`src/rtl/btn_pkg.sv`:
```
// Shared types and defaults for the push-button debounce block.
package btn_pkg;

  // Debounce FSM states. PRESSED and RELEASE_CHK both count as "held".
  typedef enum logic [1:0] {
    RELEASED    = 2'd0,
    PRESS_CHK   = 2'd1,
    PRESSED     = 2'd2,
    RELEASE_CHK = 2'd3
  } btn_state_t;

  // Defaults target a 100 MHz clock: 1 ms sample tick, 10 ms debounce,
  // 500 ms to first repeat, then 10 repeats per second.
  localparam int unsigned DEF_SAMPLE_DIV       = 100000;
  localparam int unsigned DEF_DEBOUNCE_SAMPLES = 10;
  localparam int unsigned DEF_REPEAT_DELAY     = 500;
  localparam int unsigned DEF_REPEAT_RATE      = 100;

  // True for the states in which the debounced level reads as pressed.
  function automatic logic is_level_state(input btn_state_t s);
    return (s == PRESSED) || (s == RELEASE_CHK);
  endfunction

endpackage

```
`src/rtl/sample_tick_gen.sv`:
```
// Free-running strobe generator: one-cycle tick every SAMPLE_DIV clocks.
module sample_tick_gen
  import btn_pkg::*;
#(
  parameter int unsigned SAMPLE_DIV = DEF_SAMPLE_DIV
) (
  input  logic clk,
  input  logic reset_p,
  output logic tick
);

  localparam int unsigned CW = $clog2(SAMPLE_DIV + 1);
  localparam logic [CW-1:0] LAST = CW'(SAMPLE_DIV - 1);

  logic [CW-1:0] r_cnt;

  // Count 0..SAMPLE_DIV-1 and wrap; never stalls.
  always_ff @(posedge clk or posedge reset_p) begin
    if (reset_p) begin
      r_cnt <= '0;
    end else if (r_cnt == LAST) begin
      r_cnt <= '0;
    end else begin
      r_cnt <= r_cnt + CW'(1);
    end
  end

  assign tick = (r_cnt == LAST);

endmodule

```
`src/rtl/btn_debounce_pulse.sv`:
```
// Push-button conditioner: synchronizer, tick-sampled debounce FSM and
// auto-repeat timer producing clean one-cycle press/release/repeat pulses.
module btn_debounce_pulse
  import btn_pkg::*;
#(
  parameter int unsigned SAMPLE_DIV       = DEF_SAMPLE_DIV,
  parameter int unsigned DEBOUNCE_SAMPLES = DEF_DEBOUNCE_SAMPLES,
  parameter int unsigned REPEAT_DELAY     = DEF_REPEAT_DELAY,
  parameter int unsigned REPEAT_RATE      = DEF_REPEAT_RATE
) (
  input  logic clk,
  input  logic reset_p,
  input  logic btn_in,
  output logic btn_level,
  output logic btn_pulse,
  output logic btn_release,
  output logic btn_rpt
);

  localparam int unsigned DW   = $clog2(DEBOUNCE_SAMPLES + 1);
  localparam int unsigned RMAX = (REPEAT_DELAY > REPEAT_RATE) ? REPEAT_DELAY : REPEAT_RATE;
  localparam int unsigned RW   = $clog2(RMAX + 1);

  localparam logic [DW-1:0] D_LAST  = DW'(DEBOUNCE_SAMPLES);
  localparam logic [RW-1:0] R_DELAY = RW'(REPEAT_DELAY);
  localparam logic [RW-1:0] R_RATE  = RW'(REPEAT_RATE);
  localparam logic [RW-1:0] R_MAX   = RW'(RMAX);

  logic       w_tick;
  logic       w_btn_s;

  logic       r_sync1;
  logic       r_sync2;

  btn_state_t r_state;
  btn_state_t w_state_next;
  logic [DW-1:0] r_dcnt;
  logic [DW-1:0] w_dcnt_next;
  logic [DW-1:0] w_dcnt_inc;
  logic [RW-1:0] r_rcnt;
  logic [RW-1:0] w_rcnt_next;
  logic [RW-1:0] w_rcnt_inc;
  logic [RW-1:0] w_rpt_thresh;
  // Set after the first repeat so the cadence switches from DELAY to RATE.
  logic       r_rpt_armed;
  logic       w_rpt_armed_next;

  logic       r_level;
  logic       r_pulse;
  logic       r_release;
  logic       r_rpt;
  logic       w_pulse_next;
  logic       w_release_next;
  logic       w_rpt_next;

  sample_tick_gen #(
    .SAMPLE_DIV (SAMPLE_DIV)
  ) u_tick (
    .clk     (clk),
    .reset_p (reset_p),
    .tick    (w_tick)
  );

  // Two-flop synchronizer; btn_in is asynchronous to clk.
  always_ff @(posedge clk or posedge reset_p) begin
    if (reset_p) begin
      r_sync1 <= 1'b0;
      r_sync2 <= 1'b0;
    end else begin
      r_sync1 <= btn_in;
      r_sync2 <= r_sync1;
    end
  end

  assign w_btn_s = r_sync2;

  // Saturating increments so counters can never wrap.
  assign w_dcnt_inc   = (r_dcnt == D_LAST) ? r_dcnt : (r_dcnt + DW'(1));
  assign w_rcnt_inc   = (r_rcnt == R_MAX)  ? r_rcnt : (r_rcnt + RW'(1));
  assign w_rpt_thresh = r_rpt_armed ? R_RATE : R_DELAY;

  // Next-state and pulse decisions; nothing moves except on a sample tick.
  always_comb begin
    w_state_next     = r_state;
    w_dcnt_next      = r_dcnt;
    w_rcnt_next      = r_rcnt;
    w_rpt_armed_next = r_rpt_armed;
    w_pulse_next     = 1'b0;
    w_release_next   = 1'b0;
    w_rpt_next       = 1'b0;
    if (w_tick) begin
      case (r_state)
        RELEASED: begin
          if (w_btn_s) begin
            w_state_next = PRESS_CHK;
            w_dcnt_next  = DW'(1);
          end
        end
        PRESS_CHK: begin
          if (w_btn_s) begin
            if (w_dcnt_inc == D_LAST) begin
              w_state_next     = PRESSED;
              w_pulse_next     = 1'b1;
              w_dcnt_next      = '0;
              w_rcnt_next      = '0;
              w_rpt_armed_next = 1'b0;
            end else begin
              w_dcnt_next = w_dcnt_inc;
            end
          end else begin
            // Glitch rejected: back to idle silently.
            w_state_next = RELEASED;
            w_dcnt_next  = '0;
          end
        end
        PRESSED: begin
          if (w_btn_s) begin
            if (w_rcnt_inc == w_rpt_thresh) begin
              w_rpt_next       = 1'b1;
              w_rcnt_next      = '0;
              w_rpt_armed_next = 1'b1;
            end else begin
              w_rcnt_next = w_rcnt_inc;
            end
          end else begin
            w_state_next = RELEASE_CHK;
            w_dcnt_next  = DW'(1);
          end
        end
        RELEASE_CHK: begin
          if (!w_btn_s) begin
            if (w_dcnt_inc == D_LAST) begin
              w_state_next   = RELEASED;
              w_release_next = 1'b1;
              w_dcnt_next    = '0;
            end else begin
              w_dcnt_next = w_dcnt_inc;
            end
          end else begin
            // Bounce while held: resume repeats where they left off.
            w_state_next = PRESSED;
            w_dcnt_next  = '0;
          end
        end
        default: begin
          w_state_next = RELEASED;
          w_dcnt_next  = '0;
        end
      endcase
    end
  end

  // State, counters and registered outputs.
  always_ff @(posedge clk or posedge reset_p) begin
    if (reset_p) begin
      r_state     <= RELEASED;
      r_dcnt      <= '0;
      r_rcnt      <= '0;
      r_rpt_armed <= 1'b0;
      r_level     <= 1'b0;
      r_pulse     <= 1'b0;
      r_release   <= 1'b0;
      r_rpt       <= 1'b0;
    end else begin
      r_state     <= w_state_next;
      r_dcnt      <= w_dcnt_next;
      r_rcnt      <= w_rcnt_next;
      r_rpt_armed <= w_rpt_armed_next;
      r_level     <= is_level_state(w_state_next);
      r_pulse     <= w_pulse_next;
      r_release   <= w_release_next;
      r_rpt       <= w_rpt_next;
    end
  end

  assign btn_level   = r_level;
  assign btn_pulse   = r_pulse;
  assign btn_release = r_release;
  assign btn_rpt     = r_rpt;

endmodule

```
`config.mk`:
```
export PLATFORM = asap7
export DESIGN_NAME = btn_debounce_pulse
export DESIGN_NICKNAME = d
export VERILOG_FILES = /design/src/rtl/btn_pkg.sv /design/src/rtl/sample_tick_gen.sv /design/src/rtl/btn_debounce_pulse.sv
export SDC_FILE = /design/constraint.sdc
export NUM_CORES = 1
export LEC_CHECK = 0
export BUFFER_PORTS_ARGS = -buffer_cell BUFx2_ASAP7_75t_R
export CAP_MARGIN = 30
export CORE_MARGIN = 1
export CORE_UTILIZATION = 55
export CORNER = WC
export DETAILED_ROUTE_END_ITERATION = 16
export HOLD_SLACK_MARGIN = 8.0
export PLACE_DENSITY = 0.82
export SKIP_LAST_GASP = 1
export SYNTH_ARGS = -nofsm -noshare
export SYNTH_HDL_FRONTEND = slang
export SYNTH_SLANG_ARGS = --single-unit
```
`constraint.sdc`:
```
# times in ps, capacitances in fF
create_clock -name clk -period 640 [get_ports clk]
set_input_delay 192 -clock clk [delete_from_list [all_inputs] [get_ports clk]]
set_output_delay 192 -clock clk [all_outputs]
set_load 5 [all_outputs]
```
==> results.md, run 1 <==
- Peak Freq: 1760 MHz
- Core ar.: 55.1 sq um
- First-pass GRT wire length: 792 um
- Num ports: 7
- Antenna diodes: 0
- #FFs+latches synth: 38
- Row count: 27
- Fin crit period: 568 ps
- Critical path class: flip-flop to flip-flop
- Area of the multi-input gates: 14.9 sq um
- DRT iter0 DRCs: 23
- Layout cell share with drive strength beyond 1: 0.260
- Synth area leaders: DFFASRHQNx1 (46%), XNOR2x2 (6.1%), INVx1 (4.1%)
- Xor and xnor fraction of the mapped netlist area: 0.0811
- Cell Count, Final, Fillers Out: 308
- HP Class: flip-flop to flip-flop
- Vias in the first global route: 1786
- Switching portion of total power: 0.301
- Synth Cell Area: 31.7 sq um
- Slew headroom: 0.226
- Drt first pass iters: 3
- Status: completed
- Vias: 1991
- Yosys top cell area share: 0.455
- Synth warnings: 1
- Setup crit start kind: flip-flop
- Worst R2R Setup Slack: 72 ps
- Die height: 9.59 um
- Setup TNS: 0 ps
- CTS-repair resized insts: 0
- Mean post-synth cell area: 0.147 sq um
- Root Driver: BUFx2
- RSZ-0062 raised after global routing: false
- Max cap viols: 0
- WL final: 467 um
- Post-CTS repair timing setup buffer count: 0
- Setup Skew: 10.7 ps
- Clock Path Buffers: 2
- DRC Markers: 0
- Adder-cell share of the synthesized area: 0
- Clock transition at path regs: 59 ps
- Combinational Power Share: 0.044
- # setup viols final: 0
- CP most frequent cell: OR5x1
- Synth cell types: 29
- Cts hold-fix bufs: 0
- Ys async rst share: 1.00
- Antenna Nets Post-Route: 0
- Gr usage total: 0.0687
- Layout Nets: 256
- Critical path's largest stage delay: 129 ps
- Die width: 9.59 um
- Post-synthesis cell count: 215
- Reg power frac: 0.462
- Die area: 91.9 sq um
- CTS tree: built
- Tightest Pin Transition: 248 ps
- Main combinational cell family by area after synthesis: simple AND/OR/NAND/NOR gates
- Largest net degree at the start of global routing: 39
- M4 WL: 48 um
- Clock power share: 0.494
- Worst Path Max Fanout: 6
- Clock sink count: 38
- Hold slack: 70.3 ps
- Initial core utilization: 0.574
- GPL Wtd Cong: 0.558
- Cells after DPL: 300
- Slowest cell on crit path: DFFASRHQNx1
- CP Cell Sequence: OR5x1, OR5x1, OR5x1, OR3x1, NAND2x1, AND3x2
- PwrDens: 1980 mW/mm^2
- Area grow syn2layout: 10.9%
- Global route total overflow: 0
- Vias per Instance: 6.46
- Final Hold Vio Count: 0
- Part of the Yosys area used for sequential elements: 0.455
- Switching power: 0.0209 mW
- Filler instances: 302
- Simple logic cell fraction of the synthesized area: 0.241
- H-Tree Depth: 2
- Max Slew Vio Count: 0
- WP data required: 704 ps
- Static Leakage: 374 nW
- Post-synthesis compound-gate area fraction: 0.147
- Internal: 0.0481 mW
- DRT M2 WL: 175 um
- Buffers added on ports: 6
- CP Capture Type: flip-flop
- Final Cycle Share: 0.888
- Hpwl dp: 351 um
- Yosys top cell by area: DFFASRHQNx1
- DR WL M3: 237 um
- TritonCTS Buffers: 5
- Drt wl/cell: 1.52 um
- Worst skew pair latency: 82 ps
- Final core utilization: 0.637
- CP arrival: 632 ps
- Maximum vdd ir drop: 0.565 mV
- FF+latch area: 14.4 sq um
- Most used DFF post-synth: DFFASRHQNx1
==> cell usage after synthesis (all sizes together), types with 5 or more instances <==
| library cell | n |
|---|---|
| AO21 | 6 |
| NAND2 | 5 |
| AND2 | 11 |
| INV | 30 |
| OR2 | 11 |
| NOR2 | 12 |
| OA21 | 6 |
| AOI21 | 6 |
| BUF | 12 |
| OAI21 | 9 |
| OR4 | 12 |
| OR3 | 11 |
| OR5 | 6 |
| XNOR2 | 12 |
| AND3 | 6 |
| DFFASRHQN | 38 |
==> area by class of cell <==
cell class,count,share of cell area
Tie cell,38,0.0474
Sequential cell,38,0.410
Multi-Input combinational cell,134,0.423
Tap cell,54,0.0449
Timing Repair Buffer,6,0.0125
Inverter,30,0.0378
Clock inverter,1,0.00249
Clock buffer,7,0.0212
==> sequential cells by signal, indices dropped and copies added, names as in the netlist <==
name          flops
u_tick.r_cnt     17
r_rcnt            9
r_dcnt            4
btn_level         1
btn_pulse         1
btn_release       1
btn_rpt           1
r_rpt_armed       1
r_state           1
r_sync1           1
r_sync2           1
==> critical path, delay by kind of cell (launching register included) <==
kind             cells  cell delay, ps
AND/OR/NAND/NOR      6             420
flip-flops           1             129
==> cell families after synthesis <==
family / count (synthesis)
other: 1
buffers and inverters: 42
and+or+nand+nor: 80
DFF: 38
xor gates and xnor gates: 16
AOI/OAI and AO/OA: 38
==> per-stage QoR <==
stage / area [sq um] / setup WS (ps) / power (mW)
after floorplan: 33.3 / 94.4 / 0.0358
after global placement: 34.3 / 82.5 / 0.0361
after detailed placement: 34.3 / 74.7 / 0.0361
after CTS: 35.1 / 70.6 / 0.0699
after global routing: 35.1 / 58.6 / 0.0721
final: 35.1 / 71.8 / 0.0694
==> placed cells by master (no fill, tap or decap), types with 9 or more instances in the layout <==
cell type    netlist  layout
AND2x2            10      10
BUFx2              9      11
DFFASRHQNx1       38      38
INVx1             30      29
NOR2x1            12      12
OAI21x1            9       9
OR2x2             11      11
OR3x1             11      11
OR4x1             12      12
TIEHIx1            1      38
XNOR2x2           12      12
==> power by group through the flow <==
stage	Combinational [mW]	Sequential, mW	Clock, mW
after global routing	0.00330	0.0321	0.0367
final	0.00304	0.0320	0.0343
after floorplan	0.00286	0.0329	0
after detailed placement	0.00300	0.0331	0
after global placement	0.00299	0.0331	0
after CTS	0.00300	0.0320	0.0349
==> final timing paths <==
check                                start          endpoint  depth (start not counted)
max                        u_tick.r_cnt[0]  u_tick.r_cnt[16]                          6
min                                r_sync1           r_sync2                          1
max reg2reg                u_tick.r_cnt[0]  u_tick.r_cnt[16]                          6
min reg2reg                        r_sync1           r_sync2                          1
max in group asynchronous          reset_p         r_rcnt[2]                          2
min in group asynchronous          reset_p  u_tick.r_cnt[15]                          2
==> metal layers <==
| layer | up-vias | GRT usage | part of all wire |
|---|---|---|---|
| M1 | 762 | - | - |
| M2 | 1111 | 0.160 | 0.37 |
| M3 | 110 | 0.137 | 0.51 |
| M4 | 8 | 0.0224 | 0.10 |
| M5 | 0 | 0.0172 | 0.013 |
| M6 | 0 | 0 | 0 |
| M7 | - | 0 | 0 |
(Power assumes the default switching activity.)
==> run 2: changes to the inputs <==
==> constraint.sdc (replaced) <==
# times in ps, capacitances in fF
create_clock -name clk -period 600 [get_ports clk]
set_input_delay 180 -clock clk [delete_from_list [all_inputs] [get_ports clk]]
set_output_delay 180 -clock clk [all_outputs]
set_load 5 [all_outputs]
==> run 2 against run 1 <==
Power increased by 4.7%. Register-to-register slack got worse by 26 ps. First-iteration DRC count up 26%. Worst setup slack lost 26 ps. Wire length grew 1.7%. Critical path depth increased by 1. Count of clock-buffer cells in the layout is the same. Non-clock buffer count increased by 8. Die area unchanged. Highest routed layer unchanged.
==> results.md, run 2 (synthesis gave the netlist of run 1 again) <==
- First-pass GRT wire length: 804 um (+1.5%)
- CTS-repair resized insts: 0 (unchanged)
- Tightest Pin Transition: 252 ps (+4.19 ps)
- FF+latch area: 14.4 sq um (unchanged)
- DRT M2 WL: 184 um (+5.1%)
- Die height: 9.59 um (unchanged)
- Buffers added on ports: 6 (unchanged)
- Worst skew pair latency: 78 ps (-4 ps)
- Max Slew Vio Count: 0 (unchanged)
- CP Cell Sequence: OR4x1, BUFx2, XNOR2x2, AOI21x1, OR5x1, AND2x4, AO32x1
- Largest net degree at the start of global routing: 39 (unchanged)
- Vias in the first global route: 1879 (+5.2%)
- CP Capture Type: flip-flop
- Row count: 27 (unchanged)
- Setup Skew: 9.30 ps (-1.39 ps)
- Max cap viols: 0 (unchanged)
- TritonCTS Buffers: 5 (unchanged)
- DRC Markers: 0 (unchanged)
- Slowest cell on crit path: OR5x1
- Initial core utilization: 0.574 (unchanged)
- Root Driver: BUFx2
- DRT iter0 DRCs: 29 (+26%)
- Die width: 9.59 um (unchanged)
- CP arrival: 635 ps (+3 ps)
- Cts hold-fix bufs: 0 (unchanged)
- Post-CTS repair timing setup buffer count: 0 (unchanged)
- Setup TNS: 0 ps (unchanged)
- Die area: 91.9 sq um (unchanged)
- Clock transition at path regs: 53 ps (-7 ps)
- Drt first pass iters: 3 (unchanged)
- Regs by FF count: u_tick.r_cnt x17, r_rcnt x9, r_dcnt x4
- Status: completed
- Layout cell share with drive strength beyond 1: 0.280 (+0.0199)
- WP data required: 681 ps (-23 ps)
- Final Hold Vio Count: 0 (unchanged)
- PwrDens: 2040 mW/mm^2 (+3.2%)
- Final Cycle Share: 0.924 (+0.0366)
- Core ar.: 55.1 sq um (unchanged)
- Clock Path Buffers: 2 (unchanged)
- CTS tree: built
- Crit path buf inv count: 1 (+1)
- RSZ-0062 raised after global routing: false
- Hpwl dp: 361 um (+2.8%)
- H-Tree Depth: 2 (unchanged)
- GPL Wtd Cong: 0.528 (-5.4%)
- Global route total overflow: 0 (unchanged)
- Gr usage total: 0.0698 (+0.00111)
- # setup viols final: 0 (unchanged)
- Clock sink count: 38 (unchanged)
- Antenna diodes: 0 (unchanged)
- Critical path's largest stage delay: 122 ps (-7 ps)
- Drt wl/cell: 1.51 um (-0.55%)
- Family with the most delay on the worst path: simple AND/OR/NAND/NOR gates
- Register name with the most flops: u_tick.r_cnt
- HP Class: flip-flop to flip-flop
- Static Leakage: 386 nW (+3.4%)
- M4 WL: 40 um (-17%)
- Num ports: 7 (unchanged)
- Maximum vdd ir drop: 0.750 mV (+33%)
- Design area: 35.6 sq um (+1.5%)
- Antenna Nets Post-Route: 0 (unchanged)
- Filler instances: 280 (-7.3%)
- DR WL M3: 243 um (+2.5%)
- Layout Nets: 264 (+3.1%)
- WL final: 475 um (+1.7%)
- Peak Freq: 1800 MHz (+2.4%)
- Dpl cell area: 34.8 sq um (+1.7%)
- Worst Path Max Fanout: 9 (+3)
- Critical path class: flip-flop to flip-flop
- Hold slack: 70.6 ps (+0.213 ps)
- Slew headroom: 0.213 (-0.0131)
- Vias per Instance: 6.36 (-1.6%)
- Number of flip-flops in the largest register: 17 (unchanged)
- Area of the multi-input gates: 14.9 sq um (unchanged)
- Fin crit period: 555 ps (-13.6 ps)
- Most frequent cells in the layout: DFFASRHQNx1 (38), TIEHIx1 (38), INVx1 (29)
- Vias: 2004 (+0.65%)
- Final core utilization: 0.646 (+0.00952)
- Setup crit start kind: flip-flop
- Area grow syn2layout: 12.5%
run 2: changes by cell type in the layout (fill, tap and decap cells not counted):
cell    delta
BUFx2      +8
BUFx10     +1
INVx4      -1
BUFx8      -1
run 2: through the flow:
| stage | setup WS [ps] | std cells | power (mW) |
|---|---|---|---|
| after CTS | 51.2 | 315 | 0.0733 |
| after detailed placement | 52.3 | 308 | 0.0385 |
| after global routing | 36.6 | 315 | 0.0758 |
| after global placement | 61.4 | 308 | 0.0385 |
| final | 45.3 | 315 | 0.0726 |
| after floorplan | 54.4 | 252 | 0.0382 |
run 2: worst paths after layout:
kind                            startpoint                to  slack, ps  cells after the start
worst max-delay path             r_rcnt[2]         r_rcnt[2]         45                      7
worst min register to register     r_sync1           r_sync2         71                      1
max in group asynchronous          reset_p   u_tick.r_cnt[6]        379                      2
worst max register to register   r_rcnt[2]         r_rcnt[2]         45                      7
min in group asynchronous          reset_p  u_tick.r_cnt[13]        153                      2
worst min-delay path               r_sync1           r_sync2         71                      1
run 2: area by class of cell:
type,count,share of cell area
inverter,30,0.0372
tap,54,0.0442
timing repair buffer,14,0.0287
sequential,38,0.404
clock buffer,7,0.0217
tie,38,0.0467
multi-input combinational,134,0.417
run 2: metal layers:
layer  global-route usage  share of wire  vias up
M6                      0              0        0
M1                      -              -      777
M2                  0.156           0.39     1110
M7                      0              0        -
M5                 0.0172          0.013        0
M4                 0.0224          0.084        8
M3                  0.145           0.51      109
run 2: where the power goes:
group | switching [mW] | internal, mW
combinational | 0.00271 | 0.000275
sequential | 0.000252 | 0.0338
clock | 0.0176 | 0.0176
total | 0.0206 | 0.0517
==> run 3: changes to the inputs <==
--- a/config.mk
+++ b/config.mk
@@ -12,7 +12,7 @@
 export CORNER = WC
 export DETAILED_ROUTE_END_ITERATION = 16
 export HOLD_SLACK_MARGIN = 8.0
-export PLACE_DENSITY = 0.82
+export PLACE_DENSITY = 0.72
 export SKIP_LAST_GASP = 1
 export SYNTH_ARGS = -nofsm -noshare
 export SYNTH_HDL_FRONTEND = slang
==> run 3 against run 2 <==
Utilization about the same. Highest routed layer unchanged. Non-clock buffer count increased by 2. Worst setup slack got worse by 2.1 ps.
==> results.md, run 3 (synthesis gave the netlist of run 1 again) <==
- Setup crit start kind: flip-flop
- Post-CTS repair timing setup buffer count: 0 (unchanged)
- Initial core utilization: 0.574 (unchanged)
- Peak Freq: 1800 MHz (-0.38%)
- DRT iter0 DRCs: 43 (+48%)
- GPL Wtd Cong: 0.559 (+5.9%)
- Setup TNS: 0 ps (unchanged)
- Cells after DPL: 310 (+0.65%)
- Core ar.: 55.1 sq um (unchanged)
- # setup viols final: 0 (unchanged)
- Final Hold Vio Count: 0 (unchanged)
- Cell Count, Final, Fillers Out: 317 (+0.63%)
- First-pass GRT wire length: 808 um (+0.50%)
- Design area: 35.6 sq um (about the same)
- Family with the most delay on the worst path: simple AND/OR/NAND/NOR gates
- CTS tree: built
- Root Driver: BUFx2
- FF-to-FF End: r_rcnt[4]
- Clock transition at path regs: 54 ps (+2 ps)
- Area of the multi-input gates: 14.9 sq um (unchanged)
- Die width: 9.59 um (unchanged)
- FF+latch area: 14.4 sq um (unchanged)
- Regs by FF count: u_tick.r_cnt x17, r_rcnt x9, r_dcnt x4
- Number of flip-flops in the largest register: 17 (unchanged)
- HP Class: flip-flop to flip-flop
- Maximum vdd ir drop: 0.734 mV (-2.1%)
- Drt first pass iters: 4 (+1)
- Status: completed
- Setup Skew: 9.23 ps (-0.0744 ps)
- Final core utilization: 0.646 (about the same)
- Largest net degree at the start of global routing: 39 (unchanged)
- Crit path buf inv count: 1 (unchanged)
- Critical path's largest stage delay: 121 ps (about the same)
- Register name with the most flops: u_tick.r_cnt
- Clock Path Buffers: 2 (unchanged)
- Hold slack: 68.3 ps (-2.26 ps)
- Antenna diodes: 0 (unchanged)
- Vias per Instance: 6.30 (-1.0%)
- Vias: 1996 (-0.40%)
- FF-to-FF Start: r_rcnt[2]
- Worst Path Max Fanout: 9 (unchanged)
- Die height: 9.59 um (unchanged)
- Max cap viols: 0 (unchanged)
- Static Leakage: 385 nW (-0.27%)
- Worst skew pair latency: 80 ps (+2 ps)
- CP Capture Type: flip-flop
- Worst Reg-to-Reg Cells: 7 (unchanged)
- Worst R2R Setup Slack: 43 ps (-2 ps)
- Tightest Pin Transition: 247 ps (-4.84 ps)
- Setup WS pre-CTS: 54.1 ps (+1.88 ps)
- Layout cell share with drive strength beyond 1: 0.285 (+0.00548)
- CTS-repair resized insts: 0 (unchanged)
- Num ports: 7 (unchanged)
- Row count: 27 (unchanged)
- Buffers added on ports: 6 (unchanged)
- RSZ-0062 raised after global routing: false
- Slowest cell on crit path: DFFASRHQNx1
- Layout Nets: 266 (+0.76%)
- Critical path startpoint: r_rcnt[2]
- WL final: 467 um (-1.7%)
- Most frequent cells in the layout: DFFASRHQNx1 (38), TIEHIx1 (38), INVx1 (29)
- Worst setup path end: r_rcnt[4]
- Final Cycle Share: 0.928 (+0.00351)
- Critical path class: flip-flop to flip-flop
- Die area: 91.9 sq um (unchanged)
- Critical path depth: 7 (unchanged)
- Setup WS post-layout: 43.2 ps (-2.11 ps)
- Global route total overflow: 0 (unchanged)
- Dpl cell area: 35.0 sq um (+0.42%)
- CP arrival: 633 ps (-2 ps)
- DRC Markers: 0 (unchanged)
- Cts hold-fix bufs: 0 (unchanged)
- Gr usage total: 0.0698 (+0.0000751)
- Antenna Nets Post-Route: 0 (unchanged)
- Hpwl dp: 354 um (-2.0%)
- H-Tree Depth: 2 (unchanged)
- Max Slew Vio Count: 0 (unchanged)
- Area grow syn2layout: 12.5% (about the same)
- Filler instances: 295 (+5.4%)
- CP Cell Sequence: OR4x1, BUFx2, XNOR2x2, AOI21x1, OR5x1, AND2x4, AO32x1
- WP data required: 676 ps (-4 ps)
- Vias in the first global route: 1872 (-0.37%)
- TritonCTS Buffers: 5 (unchanged)
- Fin crit period: 557 ps (+2.11 ps)
- Clock sink count: 38 (unchanged)
- Design Power: 0.0676 mW (-6.9%)
- Slew headroom: 0.228 (+0.0151)
- Drt wl/cell: 1.47 um (-2.3%)
- PwrDens: 1900 mW/mm^2 (-6.8%)
run 3: changes by cell type in the layout (fill, tap and decap cells not counted), sizes merged:
cell | before | now
INV | 30 | 31
BUF | 21 | 22
run 3: layout make-up:
cell class | count | share of cell area
Inverter | 30 | 0.0373
Sequential cell | 38 | 0.405
Clock inverter | 1 | 0.00205
Tie cell | 38 | 0.0467
Clock buffer | 6 | 0.0152
Tap cell | 54 | 0.0442
Multi-Input combinational cell | 134 | 0.417
Timing Repair Buffer | 16 | 0.0328
run 3: how the worst min path moves through the flow:
stage / from / depth (start not counted) / end / slack, ps
detailed placement: r_sync1 / 1 / r_sync2 / 69
floorplan: r_sync1 / 1 / r_sync2 / 67
global route: r_sync1 / 1 / r_sync2 / 73
CTS: r_sync1 / 1 / r_sync2 / 69
finish: r_sync1 / 1 / r_sync2 / 68
global placement: r_sync1 / 1 / r_sync2 / 68
run 3: power breakdown:
part	leakage [nW]	total, mW	switching, mW	internal (mW)
clock network	9.08	0.0302	0.0186	0.0116
logic	303	0.00325	0.00267	0.000275
registers	73.5	0.0342	0.000251	0.0338
run 3: worst register-to-register path, delay by kind of cell, from the launching register on:
| kind | cells | stage delay (ps) |
|---|---|---|
| buffers and inverters | 1 | 52 |
| AOI/OAI and AO/OA | 2 | 63 |
| DFF | 1 | 121 |
| and+or+nand+nor | 3 | 266 |
| xor gates and xnor gates | 1 | 51 |
run 3: per-layer routing:
| layer | vias to the layer above | global-route usage | wire length [um] |
|---|---|---|---|
| M4 | 10 | 0.0219 | 33 |
| M2 | 1112 | 0.161 | 190 |
| M3 | 93 | 0.140 | 236 |
| M5 | 0 | 0.0181 | 7 |
| M6 | 0 | 0 | 0 |
| M1 | 781 | - | - |
| M7 | - | 0 | 0 |
